<file path="src/rtl/lcd_spi_mon_pkg.sv">
// Shared types and constants for the LCD SPI bus monitor.
package lcd_spi_mon_pkg;

  // Flops in each input synchroniser chain.
  localparam int unsigned SyncStages = 2;

  // One captured LCD byte with its data/command tag (1 = data, 0 = command).
  typedef struct packed {
    logic       is_data;
    logic [7:0] value;
  } lcd_byte_t;

  typedef enum logic {
    IDLE  = 1'b0,
    SHIFT = 1'b1
  } mon_state_e;

endpackage

</file>
<file path="src/rtl/lcd_spi_mon_fifo.sv">
// Small FIFO of captured LCD bytes.
// The head is read straight from the storage registers.
// Pointers carry one extra wrap bit to tell full from empty.
module lcd_spi_mon_fifo
  import lcd_spi_mon_pkg::*;
#(
  parameter int unsigned FifoDepth = 4
) (
  input  logic      clk_i,
  input  logic      rst_i,
  input  logic      push_i,
  input  lcd_byte_t push_data_i,
  input  logic      pop_i,
  output lcd_byte_t head_o,
  output logic      full_o,
  output logic      empty_o
);

  localparam int unsigned AddrW = $clog2(FifoDepth);
  localparam logic [AddrW:0] PtrOne = {{AddrW{1'b0}}, 1'b1};

  logic [AddrW:0] wr_ptr_q, wr_ptr_d;
  logic [AddrW:0] rd_ptr_q, rd_ptr_d;
  lcd_byte_t      mem_q [FifoDepth];
  lcd_byte_t      mem_d [FifoDepth];
  logic           do_push;
  logic           do_pop;

  // Status flags, accept decisions and next-state for pointers and storage.
  // A pop frees the slot that a push on a full FIFO reuses in the same cycle.
  always_comb begin
    full_o   = (wr_ptr_q[AddrW] != rd_ptr_q[AddrW]) &&
               (wr_ptr_q[AddrW-1:0] == rd_ptr_q[AddrW-1:0]);
    empty_o  = (wr_ptr_q == rd_ptr_q);
    do_pop   = pop_i && !empty_o;
    do_push  = push_i && (!full_o || do_pop);
    head_o   = mem_q[rd_ptr_q[AddrW-1:0]];
    mem_d    = mem_q;
    wr_ptr_d = wr_ptr_q;
    rd_ptr_d = rd_ptr_q;
    if (do_push) begin
      mem_d[wr_ptr_q[AddrW-1:0]] = push_data_i;
      wr_ptr_d = wr_ptr_q + PtrOne;
    end
    if (do_pop) begin
      rd_ptr_d = rd_ptr_q + PtrOne;
    end
  end

  // Pointer and storage registers; storage is cleared so the head reads 0 after reset.
  always_ff @(posedge clk_i or posedge rst_i) begin
    if (rst_i) begin
      wr_ptr_q <= '0;
      rd_ptr_q <= '0;
      for (int unsigned i = 0; i < FifoDepth; i++) begin
        mem_q[i] <= '0;
      end
    end else begin
      wr_ptr_q <= wr_ptr_d;
      rd_ptr_q <= rd_ptr_d;
      mem_q    <= mem_d;
    end
  end

endmodule

</file>
<file path="src/rtl/lcd_spi_monitor.sv">
// Passive monitor for the LCD SPI bus (mode 0, MSB first).
// Reconstructs bytes, tags them with the DC line, and queues them behind valid/ready.
// Optional macro LCD_SPI_MON_STATS_EN builds the command/data/frame-error counters.
// Pipeline: 2 sync flops, registered edge detect, shift/push register, FIFO write.
module lcd_spi_monitor
  import lcd_spi_mon_pkg::*;
#(
  parameter int unsigned FifoDepth = 4,
  parameter int unsigned CntW      = 16
) (
  input  logic            clk_i,
  input  logic            rst_i,
  input  logic            spi_sck_i,
  input  logic            spi_cs_ni,
  input  logic            spi_copi_i,
  input  logic            lcd_dc_i,
  output logic            byte_valid_o,
  input  logic            byte_ready_i,
  output logic [7:0]      byte_value_o,
  output logic            byte_is_data_o,
  output logic            overflow_o,
  output logic            frame_err_pulse_o,
  output logic [CntW-1:0] cmd_count_o,
  output logic [CntW-1:0] data_count_o
);

  logic [SyncStages-1:0] sck_sync_q, sck_sync_d;
  logic [SyncStages-1:0] cs_sync_q, cs_sync_d;
  logic [SyncStages-1:0] copi_sync_q, copi_sync_d;
  logic [SyncStages-1:0] dc_sync_q, dc_sync_d;

  logic sck_dly_q, sck_dly_d;
  logic rise_q, rise_d;
  logic cs_q, cs_d;
  logic copi_q, copi_d;
  logic dc_q, dc_d;

  mon_state_e state_q, state_d;
  logic [2:0] cnt_q, cnt_d;
  logic [7:0] shreg_q, shreg_d;
  logic       push_q, push_d;
  lcd_byte_t  push_byte_q, push_byte_d;
  logic       frame_err_q, frame_err_d;
  logic       overflow_q, overflow_d;

  lcd_byte_t  head;
  logic       fifo_full;
  logic       fifo_empty;
  logic       pop;

  // Synchroniser chains, SCK delayed copy, and the aligned edge-detect stage.
  // COPI/DC/CS are delayed alongside the edge flag so the FSM sees them in step.
  always_comb begin
    sck_sync_d  = {sck_sync_q[SyncStages-2:0], spi_sck_i};
    cs_sync_d   = {cs_sync_q[SyncStages-2:0], spi_cs_ni};
    copi_sync_d = {copi_sync_q[SyncStages-2:0], spi_copi_i};
    dc_sync_d   = {dc_sync_q[SyncStages-2:0], lcd_dc_i};
    sck_dly_d   = sck_sync_q[SyncStages-1];
    rise_d      = sck_sync_q[SyncStages-1] && !sck_dly_q;
    cs_d        = cs_sync_q[SyncStages-1];
    copi_d      = copi_sync_q[SyncStages-1];
    dc_d        = dc_sync_q[SyncStages-1];
  end

  // Input capture registers; CS idles high so reset does not look like a frame start.
  always_ff @(posedge clk_i or posedge rst_i) begin
    if (rst_i) begin
      sck_sync_q  <= '0;
      cs_sync_q   <= '1;
      copi_sync_q <= '0;
      dc_sync_q   <= '0;
      sck_dly_q   <= 1'b0;
      rise_q      <= 1'b0;
      cs_q        <= 1'b1;
      copi_q      <= 1'b0;
      dc_q        <= 1'b0;
    end else begin
      sck_sync_q  <= sck_sync_d;
      cs_sync_q   <= cs_sync_d;
      copi_sync_q <= copi_sync_d;
      dc_sync_q   <= dc_sync_d;
      sck_dly_q   <= sck_dly_d;
      rise_q      <= rise_d;
      cs_q        <= cs_d;
      copi_q      <= copi_d;
      dc_q        <= dc_d;
    end
  end

  // Framing FSM: shift bits while CS is low, emit a byte every 8th edge, flag short frames.
  always_comb begin
    state_d     = state_q;
    cnt_d       = cnt_q;
    shreg_d     = shreg_q;
    push_d      = 1'b0;
    push_byte_d = push_byte_q;
    frame_err_d = 1'b0;
    case (state_q)
      IDLE: begin
        cnt_d = '0;
        if (!cs_q) begin
          state_d = SHIFT;
        end
      end
      SHIFT: begin
        if (cs_q) begin
          state_d     = IDLE;
          cnt_d       = '0;
          frame_err_d = (cnt_q != 3'd0);
        end else if (rise_q) begin
          shreg_d = {shreg_q[6:0], copi_q};
          cnt_d   = cnt_q + 3'd1;
          if (cnt_q == 3'd7) begin
            push_d              = 1'b1;
            push_byte_d.is_data = dc_q;
            push_byte_d.value   = {shreg_q[6:0], copi_q};
          end
        end
      end
      default: state_d = IDLE;
    endcase
  end

  // FSM state, shifter, byte handoff and error pulse registers.
  always_ff @(posedge clk_i or posedge rst_i) begin
    if (rst_i) begin
      state_q     <= IDLE;
      cnt_q       <= '0;
      shreg_q     <= '0;
      push_q      <= 1'b0;
      push_byte_q <= '0;
      frame_err_q <= 1'b0;
    end else begin
      state_q     <= state_d;
      cnt_q       <= cnt_d;
      shreg_q     <= shreg_d;
      push_q      <= push_d;
      push_byte_q <= push_byte_d;
      frame_err_q <= frame_err_d;
    end
  end

  lcd_spi_mon_fifo #(
    .FifoDepth (FifoDepth)
  ) u_fifo (
    .clk_i       (clk_i),
    .rst_i       (rst_i),
    .push_i      (push_q),
    .push_data_i (push_byte_q),
    .pop_i       (pop),
    .head_o      (head),
    .full_o      (fifo_full),
    .empty_o     (fifo_empty)
  );

  // Handshake and sticky overflow: a push onto a full FIFO is lost unless a pop frees a slot.
  always_comb begin
    pop        = !fifo_empty && byte_ready_i;
    overflow_d = overflow_q || (push_q && fifo_full && !pop);
  end

  // Sticky overflow register.
  always_ff @(posedge clk_i or posedge rst_i) begin
    if (rst_i) begin
      overflow_q <= 1'b0;
    end else begin
      overflow_q <= overflow_d;
    end
  end

  assign byte_valid_o      = !fifo_empty;
  assign byte_value_o      = head.value;
  assign byte_is_data_o    = head.is_data;
  assign overflow_o        = overflow_q;
  assign frame_err_pulse_o = frame_err_q;

`ifdef LCD_SPI_MON_STATS_EN
  localparam logic [CntW-1:0] CntOne = {{(CntW-1){1'b0}}, 1'b1};

  logic [CntW-1:0] cmd_cnt_q, cmd_cnt_d;
  logic [CntW-1:0] data_cnt_q, data_cnt_d;
  logic [CntW-1:0] err_cnt_q, err_cnt_d;

  // Statistics: every emitted byte counts, including ones dropped on overflow.
  always_comb begin
    cmd_cnt_d  = cmd_cnt_q;
    data_cnt_d = data_cnt_q;
    err_cnt_d  = err_cnt_q;
    if (push_q && push_byte_q.is_data) begin
      data_cnt_d = data_cnt_q + CntOne;
    end
    if (push_q && !push_byte_q.is_data) begin
      cmd_cnt_d = cmd_cnt_q + CntOne;
    end
    if (frame_err_q) begin
      err_cnt_d = err_cnt_q + CntOne;
    end
  end

  // Statistics registers.
  always_ff @(posedge clk_i or posedge rst_i) begin
    if (rst_i) begin
      cmd_cnt_q  <= '0;
      data_cnt_q <= '0;
      err_cnt_q  <= '0;
    end else begin
      cmd_cnt_q  <= cmd_cnt_d;
      data_cnt_q <= data_cnt_d;
      err_cnt_q  <= err_cnt_d;
    end
  end

  assign cmd_count_o  = cmd_cnt_q;
  assign data_count_o = data_cnt_q;
`else
  assign cmd_count_o  = '0;
  assign data_count_o = '0;
`endif

endmodule

</file>
<file path="config.mk">
export PLATFORM = asap7
export DESIGN_NAME = lcd_spi_monitor
export DESIGN_NICKNAME = d
export VERILOG_FILES = /design/src/rtl/lcd_spi_mon_pkg.sv /design/src/rtl/lcd_spi_mon_fifo.sv /design/src/rtl/lcd_spi_monitor.sv
export SDC_FILE = /design/constraint.sdc
export NUM_CORES = 1
export LEC_CHECK = 0
export BUFFER_PORTS_ARGS = -buffer_cell BUFx2_ASAP7_75t_R
export CAP_MARGIN = 20
export CORE_MARGIN = 1
export CORE_UTILIZATION = 50
export CORNER = TC
export CTS_CLUSTER_DIAMETER = 50
export DETAILED_ROUTE_END_ITERATION = 12
export PLACE_DENSITY = 0.74
export REMOVE_ABC_BUFFERS = 1
export SETUP_SLACK_MARGIN = 20.0
export SYNTH_ARGS = -nofsm -noshare
export SYNTH_HDL_FRONTEND = slang
export SYNTH_SLANG_ARGS = --single-unit
</file>
<file path="constraint.sdc">
# times in ps, capacitances in fF
create_clock -name clk_i -period 380 [get_ports clk_i]
set_clock_uncertainty 20 [all_clocks]
set_input_delay 76 -clock clk_i [delete_from_list [all_inputs] [get_ports clk_i]]
set_output_delay 76 -clock clk_i [all_outputs]
set_load 2 [all_outputs]
</file>
==> flow_summary.html, run 1 <==
<table>
<tr><th>Metric</th><th>Value</th></tr>
<tr><th colspan="2">Cells and area</th></tr>
<tr><td>Nets</td><td>468</td></tr>
<tr><td>Fillers</td><td>roughly 580</td></tr>
<tr><td>Antenna Diode Count</td><td>0</td></tr>
<tr><td>Register Area</td><td>slightly below 30 µm²</td></tr>
<tr><td>Filler-free cell count of the finished design</td><td>542</td></tr>
<tr><td>Combined area of the multi-input logic cells</td><td>19.9 µm²</td></tr>
<tr><td>Area overhead of the layout relative to synthesis</td><td>15.7%</td></tr>
<tr><td>Layout cell share with drive strength beyond 1</td><td>24.9%</td></tr>
<tr><th colspan="2">Worst setup path</th></tr>
<tr><td>Kind of end point of the critical path</td><td>output pin</td></tr>
<tr><td>Critical Path Source Type</td><td>flip-flop</td></tr>
<tr><td>Last element of the critical path</td><td>byte_valid_o</td></tr>
<tr><td>Data required time at the worst endpoint</td><td>284 ps</td></tr>
<tr><td>Number of cells on the worst reg-to-reg path</td><td>7</td></tr>
<tr><td>Data arrival time at the worst-slack endpoint</td><td>264 ps</td></tr>
<tr><td>Setup Crit Path Kind</td><td>flip-flop to output pin</td></tr>
<tr><td>Worst setup path startpoint</td><td>u_fifo.rd_ptr_q[1]</td></tr>
<tr><td>Critical register-to-register path endpoint</td><td>u_fifo.mem_q[10]</td></tr>
<tr><td>Startpoint of the worst-slack reg-to-reg timing path</td><td>u_fifo.rd_ptr_q[1]</td></tr>
<tr><td>Crit-path max FO</td><td>6</td></tr>
<tr><td>FF-to-FF setup slack</td><td>32 ps</td></tr>
<tr><th colspan="2">STA</th></tr>
<tr><td>Final setup violation count</td><td>0</td></tr>
<tr><td>Crit path setup slack, layout</td><td>20.5 ps</td></tr>
<tr><td>Setup repair after global routing missed its margin</td><td>true</td></tr>
<tr><td>Final Hold Vio Count</td><td>0</td></tr>
<tr><td>Fin. max-slew vios</td><td>0</td></tr>
<tr><td>Slew Limit Headroom</td><td>roughly half</td></tr>
<tr><td>Worst-Margin Slew</td><td>159 ps</td></tr>
<tr><td>Final TNS setup</td><td>0 ps</td></tr>
<tr><td>Final critical path time including I/O delays and setup</td><td>approximately 360 ps</td></tr>
<tr><td>Max Clk Rate</td><td>approximately 2800 MHz</td></tr>
<tr><td>Crit share post-route</td><td>94.6%</td></tr>
<tr><th colspan="2">Place</th></tr>
<tr><td>Estimated wirelength of the detail-placed design</td><td>just over 600 µm</td></tr>
<tr><td>RePlAce Congestion</td><td>0.542</td></tr>
<tr><td>Number of buffers inserted by port buffering</td><td>18</td></tr>
<tr><td>Placed cells</td><td>510</td></tr>
<tr><td>Place WS</td><td>approximately 55 ps</td></tr>
<tr><th colspan="2">Route</th></tr>
<tr><td>Violation count after the first detailed-routing iteration</td><td>55</td></tr>
<tr><td>Number of detailed-route iterations in the first pass</td><td>4</td></tr>
<tr><td>Average wire length per cell after detail routing</td><td>1.65 µm</td></tr>
<tr><td>DRC violation count after routing</td><td>0</td></tr>
<tr><td>Via Count</td><td>3299</td></tr>
<tr><td>Avg Vias per Cell</td><td>6.09</td></tr>
<tr><td>Antenna Violating Nets Remaining</td><td>0</td></tr>
<tr><td>Total Wirelength</td><td>894 µm</td></tr>
<tr><th colspan="2">Hold path</th></tr>
<tr><td>Path class of the lowest-slack min-delay path</td><td>primary input to flip-flop</td></tr>
<tr><th colspan="2">Synth</th></tr>
<tr><td>Number of synthesis warnings</td><td>1</td></tr>
<tr><td>Most frequently used flop master after synthesis</td><td>DFFASRHQNx1_ASAP7_75t_R</td></tr>
<tr><td>Total standard cell area after synthesis</td><td>54.7 µm²</td></tr>
<tr><td>Library cell occupying the most area in the post-synthesis netlist</td><td>DFFASRHQNx1_ASAP7_75t_R</td></tr>
<tr><td>Count of cell types in the netlist</td><td>27</td></tr>
<tr><td>Share of flip-flops with an asynchronous set or reset</td><td>100%</td></tr>
<tr><td>Number of synthesized register bits</td><td>approximately 80</td></tr>
<tr><td>Instance count of the mapped netlist</td><td>348</td></tr>
<tr><td>Leading post-synthesis cells by cell area</td><td>DFFASRHQNx1_ASAP7_75t_R (54%), AOI21x1_ASAP7_75t_R (11%), AND3x1_ASAP7_75t_R (6.9%)</td></tr>
<tr><td>Sequential element share of the synthesized area</td><td>54.1%</td></tr>
<tr><td>Post-synthesis area per instance</td><td>0.157 µm²</td></tr>
<tr><td>Portion of synthesized cell area occupied by the leading cell type</td><td>between 50% and 60%</td></tr>
<tr><th colspan="2">Global route</th></tr>
<tr><td>Maximum number of pins on one net before global-route repair</td><td>43</td></tr>
<tr><td>Total congestion overflow</td><td>0</td></tr>
<tr><td>Number of global-route vias before repair</td><td>approximately 3100</td></tr>
<tr><td>Wire length of the first global-routing pass</td><td>1.47 mm</td></tr>
<tr><td>Overall track demand over capacity in global routing</td><td>roughly 7.5%</td></tr>
<tr><th colspan="2">Floorplanning</th></tr>
<tr><td>Core Rows</td><td>38</td></tr>
<tr><td>Overall die width</td><td>around 12 µm</td></tr>
<tr><td>Initial cell density of the core</td><td>51.1%</td></tr>
<tr><td>Die footprint</td><td>155 µm²</td></tr>
<tr><td>Placeable core area</td><td>roughly 110 µm²</td></tr>
<tr><td>Ports placed on the boundary</td><td>51</td></tr>
<tr><td>Die outline height</td><td>12.5 µm</td></tr>
<tr><th colspan="2">Clocking</th></tr>
<tr><td>Maximum count of clock buffers along a single path</td><td>2</td></tr>
<tr><td>H-Tree Depth</td><td>3</td></tr>
<tr><td>Clock transition at path regs</td><td>35 ps</td></tr>
<tr><td>Clock network latency to the later pin of the worst-skew pair</td><td>between 60 and 70 ps</td></tr>
<tr><td>Total clock sinks</td><td>78</td></tr>
<tr><td>Number of clock buffers inserted by TritonCTS</td><td>9</td></tr>
<tr><td>Clock tree from TritonCTS</td><td>done</td></tr>
<tr><td>Clock root buffer</td><td>BUFx2_ASAP7_75t_R</td></tr>
<tr><th colspan="2">Power</th></tr>
<tr><td>Leakage</td><td>45.7 nW</td></tr>
<tr><td>IR Drop Worst-Case VDD</td><td>5.70 mV</td></tr>
<tr><td>PD cells</td><td>9520 nW/µm²</td></tr>
<tr><td>Power, Total</td><td>~600 µW</td></tr>
<tr><th colspan="2">Run status</th></tr>
<tr><td>Result of the run</td><td>finished, final reports clean</td></tr>
<tr><th colspan="2">Job</th></tr>
<tr><td>Number of max-cap violations</td><td>0</td></tr>
</table>
## logic make-up (layout without fill, tap and decap cells)
kind of cell / after synthesis / after routing / share of synthesized area, %
and+or+nand+nor: 97 / 97 / 16.0
AOI/OAI and AO/OA: 83 / 83 / 17.2
DFF: 78 / 78 / 54.1
buffers and inverters: 78 / 88 / 9.60
xor gates and xnor gates: 10 / 10 / 2.96
other: 2 / 110 / 0.160
## per-stage QoR
stage               area (µm²)  hold WS [ps]  utilization [%]
CTS                       62.5         0.312             58.5
detailed placement        59.9          27.4             56.0
floorplan                 55.5          26.6                -
global placement          59.9          26.8             56.0
finish                    63.2          14.2             59.1
global route              63.2          8.92             59.1
## where the power goes
group,switching [mW],internal [mW],total (mW),leakage [nW]
registers,0.0131,0.210,0.223,14.6
logic,0.117,0.120,0.238,29.4
clock network,0.0798,0.0616,0.141,1.76
total,0.210,0.392,0.602,45.7
## registers in the layout, indices dropped and copies added, names as in the netlist, 2 cells and up
name / cells
u_fifo.rd_ptr_q: 3
sck_sync_q: 2
u_fifo.mem_q: 36
push_byte_q: 9
copi_sync_q: 2
cs_sync_q: 2
cnt_q: 3
u_fifo.wr_ptr_q: 3
shreg_q: 7
dc_sync_q: 2
## worst min-delay path by stage
stage / start / endpoint / cells past startpoint / slack, ps
global placement: dc_sync_q[1] / dc_q / 1 / 27
floorplan: copi_sync_q[1] / copi_q / 1 / 27
detailed placement: dc_sync_q[1] / dc_q / 1 / 27
finish: byte_ready_i / u_fifo.rd_ptr_q[0] / 3 / 14
CTS: spi_copi_i / copi_sync_q[0] / 2 / 0.3
global route: byte_ready_i / u_fifo.rd_ptr_q[0] / 3 / 9
## critical path, cell delays in order (launching register included)
cell and delay (ps):
DFFASRHQNx1_ASAP7_75t_R 66, BUFx6f_ASAP7_75t_R 27, BUFx6f_ASAP7_75t_R 20, XOR2x2_ASAP7_75t_R 27, OR3x1_ASAP7_75t_R 37, BUFx3_ASAP7_75t_R 24
## repair_timing
action,CTS,global route
pin swaps,0,2
gates resized for setup,8,10
gates cloned,2,0
endpoints found under the hold margin,4,3
endpoints found under the setup margin,10,10
setup buffers,4,2
hold buffers,5,3
## cells in the mapped netlist (all sizes together) (6+ instances only)
cell type and instances:
AO21 10, OAI21 11, AND2 22, AND3 43
AOI21 53, BUF 48, OR2 9, NAND2 13
INV 30, DFFASRHQN 78, XOR2 6, OA211 9
## per-layer routing
| layer | wire length [µm] | vias up | share of wire (%) | track usage [%] |
|---|---|---|---|---|
| M1 | - | 1228 | - | - |
| M2 | 293 | 1833 | 33 | 16.0 |
| M3 | 469 | 192 | 52 | 15.8 |
| M4 | 88 | 46 | 9.8 | 1.91 |
| M5 | 43 | 0 | 4.8 | 3.06 |
| M6 | 0 | 0 | 0 | 0 |
| M7 | 0 | - | 0 | 0 |
## layout by cell type (no fill, tap or decap), drive strengths merged
master,synthesis,layout
DFFASRHQN,78,78
AND2,22,22
AOI21,53,53
AO21,10,10
TIEHI,1,78
AND3,43,43
OR2,9,9
BUF,48,56
OA211,9,9
TIELO,1,32
INV,30,32
NAND2,13,13
OR4,2,2
AND4,1,1
OAI21,11,11
XOR2,6,6
OR3,5,5
XNOR2,4,4
NOR2,2,2
## final cells by class
cell class,instances,area share (%)
clock buffers,14,2.19
clock inverters,2,0.231
inverters,30,2.19
multi-input cells,190,31.4
flip-flops and latches,78,46.7
well taps,76,3.50
tie cells,110,7.61
repair buffers,42,6.09
Power figures use the tool's default switching activity.
==> run 2: changes to the inputs <==
--- a/config.mk
+++ b/config.mk
@@ -14,3 +14,3 @@
 export DETAILED_ROUTE_END_ITERATION = 12
-export PLACE_DENSITY = 0.74
+export PLACE_DENSITY = 0.84
 export REMOVE_ABC_BUFFERS = 1
==> constraint.sdc (replaced) <==
# times in ps, capacitances in fF
create_clock -name clk_i -period 380 [get_ports clk_i]
set_clock_uncertainty 20 [all_clocks]
set_input_delay 38 -clock clk_i [delete_from_list [all_inputs] [get_ports clk_i]]
set_output_delay 38 -clock clk_i [all_outputs]
set_load 2 [all_outputs]
==> flow_summary.html, run 2 (synthesis gave the netlist of run 1 again) <==
<table>
<tr><th>Metric</th><th>Value</th></tr>
<tr><th colspan="2">Clocking</th></tr>
<tr><td>Maximum count of clock buffers along a single path</td><td>2 (unchanged)</td></tr>
<tr><td>Clock tree from TritonCTS</td><td>done</td></tr>
<tr><td>Total clock sinks</td><td>78 (unchanged)</td></tr>
<tr><td>Clock network latency to the later pin of the worst-skew pair</td><td>65 ps (about the same)</td></tr>
<tr><td>Number of clock buffers inserted by TritonCTS</td><td>9 (unchanged)</td></tr>
<tr><td>Clock transition at path regs</td><td>38 ps (+3 ps)</td></tr>
<tr><td>H-Tree Depth</td><td>3 (unchanged)</td></tr>
<tr><td>Clock root buffer</td><td>BUFx2_ASAP7_75t_R</td></tr>
<tr><th colspan="2">Route</th></tr>
<tr><td>Number of detailed-route iterations in the first pass</td><td>4 (unchanged)</td></tr>
<tr><td>Via Count</td><td>3311 (+0.36%)</td></tr>
<tr><td>Avg Vias per Cell</td><td>6.05 (-0.55%)</td></tr>
<tr><td>Average wire length per cell after detail routing</td><td>1.54 µm (-6.9%)</td></tr>
<tr><td>Antenna Violating Nets Remaining</td><td>0 (unchanged)</td></tr>
<tr><td>DRC violation count after routing</td><td>0 (unchanged)</td></tr>
<tr><td>Total Wirelength</td><td>840 µm (-6.0%)</td></tr>
<tr><td>Violation count after the first detailed-routing iteration</td><td>118 (+110%)</td></tr>
<tr><th colspan="2">STA</th></tr>
<tr><td>Final Hold Vio Count</td><td>0 (unchanged)</td></tr>
<tr><td>Final critical path time including I/O delays and setup</td><td>345 ps (-14.6 ps)</td></tr>
<tr><td>Fin. max-slew vios</td><td>0 (unchanged)</td></tr>
<tr><td>Final setup violation count</td><td>0 (unchanged)</td></tr>
<tr><td>Max Clk Rate</td><td>2900 MHz (+4.2%)</td></tr>
<tr><td>Crit path setup slack, layout</td><td>35.1 ps (+14.6 ps)</td></tr>
<tr><td>Worst-Margin Slew</td><td>145 ps (-14.0 ps)</td></tr>
<tr><td>Slew Limit Headroom</td><td>54.5% (+4.4 points)</td></tr>
<tr><td>Hold slack</td><td>6.39 ps (-7.80 ps)</td></tr>
<tr><td>Setup repair after global routing missed its margin</td><td>true</td></tr>
<tr><td>Crit share post-route</td><td>90.8% (-3.8 points)</td></tr>
<tr><th colspan="2">Global route</th></tr>
<tr><td>Wire length of the first global-routing pass</td><td>1.39 mm (-5.4%)</td></tr>
<tr><td>Overall track demand over capacity in global routing</td><td>6.95% (-0.53 points)</td></tr>
<tr><td>Maximum number of pins on one net before global-route repair</td><td>48 (+12%)</td></tr>
<tr><td>Number of global-route vias before repair</td><td>3069 (-2.4%)</td></tr>
<tr><td>Total congestion overflow</td><td>0 (unchanged)</td></tr>
<tr><th colspan="2">Cells and area</th></tr>
<tr><td>Layout cell share with drive strength beyond 1</td><td>25.3% (+0.37 points)</td></tr>
<tr><td>Nets</td><td>473 (+1.1%)</td></tr>
<tr><td>Max FFs per register</td><td>36 (unchanged)</td></tr>
<tr><td>Area overhead of the layout relative to synthesis</td><td>14.9%</td></tr>
<tr><td>Non-Filler Cell Area, Final</td><td>62.8 µm² (-0.65%)</td></tr>
<tr><td>Antenna Diode Count</td><td>0 (unchanged)</td></tr>
<tr><td>Most frequent cells in the layout</td><td>DFFASRHQNx1_ASAP7_75t_R (78), TIEHIx1_ASAP7_75t_R (78), AOI21x1_ASAP7_75t_R (53), BUFx2_ASAP7_75t_R (48), AND3x1_ASAP7_75t_R (43)</td></tr>
<tr><td>Register ranked first by flip-flop count</td><td>u_fifo.mem_q</td></tr>
<tr><td>Layout Utilization</td><td>58.8% (-0.38 points)</td></tr>
<tr><td>Largest registers</td><td>u_fifo.mem_q: 36 flops, push_byte_q: 9 flops, shreg_q: 7 flops</td></tr>
<tr><th colspan="2">Place</th></tr>
<tr><td>Number of buffers inserted by port buffering</td><td>18 (unchanged)</td></tr>
<tr><td>Place WS</td><td>59.8 ps (+5.27 ps)</td></tr>
<tr><td>RePlAce Congestion</td><td>0.551 (+1.7%)</td></tr>
<tr><td>Post-place instance area</td><td>59.6 µm² (-0.49%)</td></tr>
<tr><td>Estimated wirelength of the detail-placed design</td><td>631 µm (+1.1%)</td></tr>
<tr><th colspan="2">Job</th></tr>
<tr><td>Number of max-cap violations</td><td>0 (unchanged)</td></tr>
<tr><th colspan="2">Hold path</th></tr>
<tr><td>Min-Delay Path Depth</td><td>5 (+2)</td></tr>
<tr><td>Startpoint of the most critical hold path</td><td>byte_ready_i</td></tr>
<tr><td>Hold Path Sink</td><td>u_fifo.rd_ptr_q[0]</td></tr>
<tr><td>Path class of the lowest-slack min-delay path</td><td>primary input to flip-flop</td></tr>
<tr><th colspan="2">Power</th></tr>
<tr><td>Leakage</td><td>44.4 nW (-2.9%)</td></tr>
<tr><td>PD cells</td><td>8990 nW/µm² (-5.5%)</td></tr>
<tr><td>Power, Total</td><td>565 µW (-6.1%)</td></tr>
<tr><td>IR Drop Worst-Case VDD</td><td>3.89 mV (-32%)</td></tr>
<tr><th colspan="2">Floorplanning</th></tr>
<tr><td>Overall die width</td><td>12.5 µm (unchanged)</td></tr>
<tr><td>Die outline height</td><td>12.5 µm (unchanged)</td></tr>
<tr><td>Placeable core area</td><td>107 µm² (unchanged)</td></tr>
<tr><td>Ports placed on the boundary</td><td>51 (unchanged)</td></tr>
<tr><td>Die footprint</td><td>155 µm² (unchanged)</td></tr>
<tr><td>Initial cell density of the core</td><td>51.1% (unchanged)</td></tr>
<tr><td>Core Rows</td><td>38 (unchanged)</td></tr>
<tr><th colspan="2">Worst setup path</th></tr>
<tr><td>Startpoint of the worst-slack reg-to-reg timing path</td><td>u_fifo.rd_ptr_q[1]</td></tr>
<tr><td>Kind of end point of the critical path</td><td>output pin</td></tr>
<tr><td>Data arrival time at the worst-slack endpoint</td><td>287 ps (+23 ps)</td></tr>
<tr><td>FF-to-FF setup slack</td><td>44 ps (+12 ps)</td></tr>
<tr><td>Setup Crit Path Kind</td><td>flip-flop to output pin</td></tr>
<tr><td>Critical register-to-register path endpoint</td><td>u_fifo.mem_q[27]</td></tr>
<tr><td>Data required time at the worst endpoint</td><td>322 ps (+38 ps)</td></tr>
<tr><td>Crit-path max FO</td><td>19 (+13)</td></tr>
<tr><td>Number of cells on the worst reg-to-reg path</td><td>6 (-1)</td></tr>
<tr><td>Critical Path Source Type</td><td>flip-flop</td></tr>
<tr><th colspan="2">Run status</th></tr>
<tr><td>Result of the run</td><td>finished, final reports clean</td></tr>
</table>
-- run 2: layout make-up --
cell class                 instances  area, µm²
fill                             532       44.1
sequential                        78       29.6
multi-input combinational        190       19.8
tie                              110       4.81
timing repair buffer              47       3.62
tap                               76       2.22
inverter                          30       1.39
clock buffer                      12       1.14
clock inverter                     4      0.335
-- run 2: report_power, final --
part	internal [mW]	leakage (nW)	switching, mW
clock	0.0534	1.68	0.0848
sequential	0.210	14.6	0.0143
combinational	0.0965	28.1	0.107
total	0.359	44.4	0.206
-- run 2: worst max-delay path, cell delays in order, from the launching register on --
cell and delay, ps:
DFFASRHQNx1_ASAP7_75t_R 78, BUFx3_ASAP7_75t_R 45, NAND2x1_ASAP7_75t_R 13, OA211x2_ASAP7_75t_R 37, AO21x1_ASAP7_75t_R 23, BUFx2_ASAP7_75t_R 22
-- run 2: timing repair --
| item | 4_1_cts | 5_1_grt |
|---|---|---|
| setup endpoints to repair | 9 | 7 |
| setup buffers | 0 | 3 |
| gates resized for setup | 2 | 0 |
| endpoints found under the hold margin | 38 | 0 |
| hold buffers | 20 | 0 |
-- run 2: how the worst max path moves through the flow --
stage | start | to | slack (ps) | cells after the start
floorplan | u_fifo.rd_ptr_q[1] | u_fifo.wr_ptr_q[2] | -130 | 4
global placement | u_fifo.wr_ptr_q[0] | u_fifo.wr_ptr_q[0] | 65 | 5
detailed placement | u_fifo.wr_ptr_q[0] | u_fifo.mem_q[27] | 60 | 5
CTS | u_fifo.rd_ptr_q[1] | byte_value_o[5] | 25 | 5
global route | u_fifo.rd_ptr_q[1] | byte_value_o[5] | 18 | 5
finish | u_fifo.rd_ptr_q[1] | byte_value_o[0] | 35 | 5
-- run 2: stage by stage --
stage / std cells / setup TNS [ps]
after floorplan: 408 / -2754
after global placement: 508 / 0
after detailed placement: 508 / 0
after CTS: 544 / 0
after global routing: 547 / 0
final: 547 / 0
-- run 2: per-layer routing --
metal  up-vias  wire length (µm)  track usage [%]  part of all wire [%]
M1        1237                 -                -                     -
M2        1843               292             15.6                    35
M3         183               431             14.1                    51
M4          48                73             1.81                   8.7
M5           0                43             2.76                   5.1
M6           0                 0                0                     0
M7           -                 0                0                     0
==> run 3: changes to the inputs <==
CELL_PAD_IN_SITES_DETAIL_PLACEMENT = 1   (was default)
CELL_PAD_IN_SITES_GLOBAL_PLACEMENT = 1   (was default)
CORE_ASPECT_RATIO = 0.9   (was default)
CORE_UTILIZATION = 43   (was 50)
PLACE_DENSITY = 0.87   (was 0.84)
==> flow_summary.html, run 3 (synthesis gave the netlist of run 1 again) <==
<table>
<tr><th>Metric</th><th>Value</th></tr>
<tr><th colspan="2">Cells and area</th></tr>
<tr><td>Antenna Diode Count</td><td>0 (unchanged)</td></tr>
<tr><td>Fillers</td><td>809 (+52%)</td></tr>
<tr><td>Register Area</td><td>29.6 µm² (unchanged)</td></tr>
<tr><td>Nets</td><td>466 (-1.5%)</td></tr>
<tr><td>Most frequent cells in the layout</td><td>DFFASRHQNx1_ASAP7_75t_R (78), TIEHIx1_ASAP7_75t_R (78), AOI21x1_ASAP7_75t_R (53), AND3x1_ASAP7_75t_R (43), BUFx2_ASAP7_75t_R (35)</td></tr>
<tr><td>Area overhead of the layout relative to synthesis</td><td>14.5%</td></tr>
<tr><td>Layout cell share with drive strength beyond 1</td><td>23.8% (-1.5 points)</td></tr>
<tr><td>Register ranked first by flip-flop count</td><td>u_fifo.mem_q</td></tr>
<tr><td>Max FFs per register</td><td>36 (unchanged)</td></tr>
<tr><td>Largest registers</td><td>u_fifo.mem_q: 36 flops, push_byte_q: 9 flops, shreg_q: 7 flops</td></tr>
<tr><td>Filler-free cell count of the finished design</td><td>541 (-1.1%)</td></tr>
<tr><td>Combined area of the multi-input logic cells</td><td>19.8 µm² (unchanged)</td></tr>
<tr><th colspan="2">Route</th></tr>
<tr><td>Via Count</td><td>3253 (-1.8%)</td></tr>
<tr><td>Total Wirelength</td><td>952 µm (+13%)</td></tr>
<tr><td>Average wire length per cell after detail routing</td><td>1.76 µm (+15%)</td></tr>
<tr><td>Antenna Violating Nets Remaining</td><td>0 (unchanged)</td></tr>
<tr><td>Number of detailed-route iterations in the first pass</td><td>4 (unchanged)</td></tr>
<tr><td>Avg Vias per Cell</td><td>6.01 (-0.66%)</td></tr>
<tr><td>Violation count after the first detailed-routing iteration</td><td>103 (-13%)</td></tr>
<tr><td>DRC violation count after routing</td><td>0 (unchanged)</td></tr>
<tr><th colspan="2">Clocking</th></tr>
<tr><td>Maximum count of clock buffers along a single path</td><td>2 (unchanged)</td></tr>
<tr><td>Total clock sinks</td><td>78 (unchanged)</td></tr>
<tr><td>Clock network latency to the later pin of the worst-skew pair</td><td>63 ps (-2 ps)</td></tr>
<tr><td>Clock transition at path regs</td><td>24 ps (-13 ps)</td></tr>
<tr><td>Clock root buffer</td><td>BUFx4_ASAP7_75t_R</td></tr>
<tr><td>Number of clock buffers inserted by TritonCTS</td><td>9 (unchanged)</td></tr>
<tr><td>H-Tree Depth</td><td>3 (unchanged)</td></tr>
<tr><td>Clock tree from TritonCTS</td><td>done</td></tr>
<tr><th colspan="2">STA</th></tr>
<tr><td>Final TNS setup</td><td>0 ps (unchanged)</td></tr>
<tr><td>Worst-Margin Slew</td><td>114 ps (-31.1 ps)</td></tr>
<tr><td>Setup repair after global routing missed its margin</td><td>false</td></tr>
<tr><td>Fin. max-slew vios</td><td>0 (unchanged)</td></tr>
<tr><td>Slew Limit Headroom</td><td>64.3% (+9.7 points)</td></tr>
<tr><td>Max Clk Rate</td><td>2890 MHz (-0.45%)</td></tr>
<tr><td>Hold slack</td><td>4.36 ps (-2.03 ps)</td></tr>
<tr><td>Crit share post-route</td><td>91.2% (+0.41 points)</td></tr>
<tr><td>Final Hold Vio Count</td><td>0 (unchanged)</td></tr>
<tr><td>Final critical path time including I/O delays and setup</td><td>346 ps (+1.56 ps)</td></tr>
<tr><td>Final setup violation count</td><td>0 (unchanged)</td></tr>
<tr><th colspan="2">Global route</th></tr>
<tr><td>Total congestion overflow</td><td>0 (unchanged)</td></tr>
<tr><td>Overall track demand over capacity in global routing</td><td>6.89% (-0.054 points)</td></tr>
<tr><td>Maximum number of pins on one net before global-route repair</td><td>57 (+19%)</td></tr>
<tr><td>Number of global-route vias before repair</td><td>3159 (+2.9%)</td></tr>
<tr><td>Wire length of the first global-routing pass</td><td>1.56 mm (+12%)</td></tr>
<tr><th colspan="2">Floorplanning</th></tr>
<tr><td>Core Rows</td><td>39 (+2.6%)</td></tr>
<tr><td>Die footprint</td><td>176 µm² (+14%)</td></tr>
<tr><td>Overall die width</td><td>13.9 µm (+11%)</td></tr>
<tr><td>Ports placed on the boundary</td><td>51 (unchanged)</td></tr>
<tr><td>Initial cell density of the core</td><td>43.9% (-7.2 points)</td></tr>
<tr><td>Die outline height</td><td>12.7 µm (+1.9%)</td></tr>
<tr><td>Placeable core area</td><td>125 µm² (+16%)</td></tr>
<tr><th colspan="2">Worst setup path</th></tr>
<tr><td>Setup Crit Path Kind</td><td>flip-flop to output pin</td></tr>
<tr><td>Critical Path Source Type</td><td>flip-flop</td></tr>
<tr><td>Worst Path Buf+Inv</td><td>2 (unchanged)</td></tr>
<tr><td>Crit-path max FO</td><td>12 (-7)</td></tr>
<tr><td>Cell count along the critical path</td><td>4 (-1)</td></tr>
<tr><td>Number of cells on the worst reg-to-reg path</td><td>5 (-1)</td></tr>
<tr><td>Kind of end point of the critical path</td><td>output pin</td></tr>
<tr><td>CP Cell Sequence</td><td>INVx2 -&gt; OA211x2 -&gt; AO21x1 -&gt; BUFx2</td></tr>
<tr><td>Data arrival time at the worst-slack endpoint</td><td>288 ps (+2 ps)</td></tr>
<tr><td>Last element of the critical path</td><td>byte_value_o[5]</td></tr>
<tr><td>FF-to-FF setup slack</td><td>48 ps (+4 ps)</td></tr>
<tr><td>Startpoint of the worst-slack reg-to-reg timing path</td><td>u_fifo.rd_ptr_q[0]</td></tr>
<tr><td>Worst setup path startpoint</td><td>u_fifo.rd_ptr_q[0]</td></tr>
<tr><td>Critical register-to-register path endpoint</td><td>u_fifo.mem_q[27]</td></tr>
<tr><td>Data required time at the worst endpoint</td><td>322 ps (about the same)</td></tr>
<tr><td>Worst path top cell family by delay</td><td>flip-flops</td></tr>
<tr><td>Cell with the largest stage delay on the worst path</td><td>DFFASRHQNx1_ASAP7_75t_R</td></tr>
<tr><td>Largest stage delay, worst path</td><td>88 ps (+11 ps)</td></tr>
<tr><th colspan="2">Run status</th></tr>
<tr><td>Result of the run</td><td>finished, final reports clean</td></tr>
<tr><th colspan="2">Power</th></tr>
<tr><td>Net Sw Frac</td><td>34.7% (-1.6 points)</td></tr>
<tr><td>IR Drop Worst-Case VDD</td><td>2.55 mV (-35%)</td></tr>
<tr><td>Leakage</td><td>44.2 nW (-0.35%)</td></tr>
<tr><td>PD cells</td><td>9240 nW/µm² (+2.7%)</td></tr>
<tr><td>Net switching power of the design</td><td>201 µW (-2.3%)</td></tr>
<tr><td>Sequential share of power</td><td>39.5% (about the same)</td></tr>
<tr><td>Power, Total</td><td>578 µW (+2.3%)</td></tr>
<tr><td>Share of power burned in combinational logic</td><td>33.6% (-2.3 points)</td></tr>
<tr><td>Clock Power Share</td><td>27.0% (+2.5 points)</td></tr>
<tr><td>Internal portion of total power</td><td>377 µW (+5.0%)</td></tr>
<tr><th colspan="2">Place</th></tr>
<tr><td>Estimated wirelength of the detail-placed design</td><td>714 µm (+13%)</td></tr>
<tr><td>Placed cells</td><td>510 (+0.39%)</td></tr>
<tr><td>Number of buffers inserted by port buffering</td><td>18 (unchanged)</td></tr>
<tr><td>RePlAce Congestion</td><td>0.520 (-5.8%)</td></tr>
<tr><th colspan="2">Job</th></tr>
<tr><td>Number of max-cap violations</td><td>0 (unchanged)</td></tr>
<tr><th colspan="2">Hold path</th></tr>
<tr><td>Path class of the lowest-slack min-delay path</td><td>primary input to flip-flop</td></tr>
</table>
==> run 3: changes by cell type in the layout (fill, tap and decap cells not counted), moves of 2 or more <==
| cell | change |
|---|---|
| BUFx2_ASAP7_75t_R | -13 |
| BUFx4_ASAP7_75t_R | +9 |
| BUFx3_ASAP7_75t_R | -3 |
| BUFx8_ASAP7_75t_R | +2 |
| INVx3_ASAP7_75t_R | -2 |
==> run 3: cell type report <==
type                       instances  share of cell area [%]
clock buffer                      13                    2.47
clock inverter                     2                   0.280
inverter                          30                    2.19
multi-input combinational        190                    31.6
sequential                        78                    47.3
tap                               78                    3.63
tie                              110                    7.69
timing repair buffer              40                    4.89
==> run 3: metal layers <==
layer	up-vias	track usage, %	wire, µm
M4	40	2.13	81
M7	-	0	0
M2	1828	14.6	333
M1	1222	-	-
M5	0	2.06	32
M6	0	0	0
M3	163	14.8	504
==> run 3: tightest hold or removal path, stage by stage <==
cell,delay (ps)
BUFx2_ASAP7_75t_R,15
BUFx2_ASAP7_75t_R,17
BUFx2_ASAP7_75t_R,17
BUFx2_ASAP7_75t_R,18
==> run 3: through the flow <==
| step | setup WS (ps) | cell area, µm² | util [%] |
|---|---|---|---|
| 2_1_floorplan | -130 | 55.5 | - |
| 3_3_place_gp | 63.1 | 59.7 | 47.9 |
| 3_5_place_dp | 58.5 | 59.7 | 47.9 |
| 4_1_cts | 31.0 | 62.6 | 50.3 |
| 5_1_grt | 20.4 | 62.6 | 50.3 |
| 6_report | 33.5 | 62.6 | 50.3 |
==> run 3: how the worst min path moves through the flow <==
stage                      to        from  depth (start not counted)
2_1_floorplan  copi_sync_q[0]  spi_copi_i                          0
3_3_place_gp    sck_sync_q[0]   spi_sck_i                          1
3_5_place_dp     cs_sync_q[0]   spi_cs_ni                          1
4_1_cts          cs_sync_q[0]   spi_cs_ni                          4
5_1_grt          cs_sync_q[0]   spi_cs_ni                          4
6_report        sck_sync_q[0]   spi_sck_i                          4
==> run 3: repair_timing <==
action,in CTS,in global routing
setup buffers,0,0
setup endpoints to repair,9,0
endpoints found under the hold margin,27,0
hold buffers,16,0
resized for setup,1,0
==> run 3: power groups by stage <==
stage                     Clock [mW]  Sequential, mW  Combinational (mW)
after floorplan                    0           0.245               0.135
after global routing           0.165           0.229               0.206
after global placement             0           0.234               0.190
after CTS                      0.158           0.228               0.195
final                          0.156           0.228               0.194
after detailed placement           0           0.234               0.192
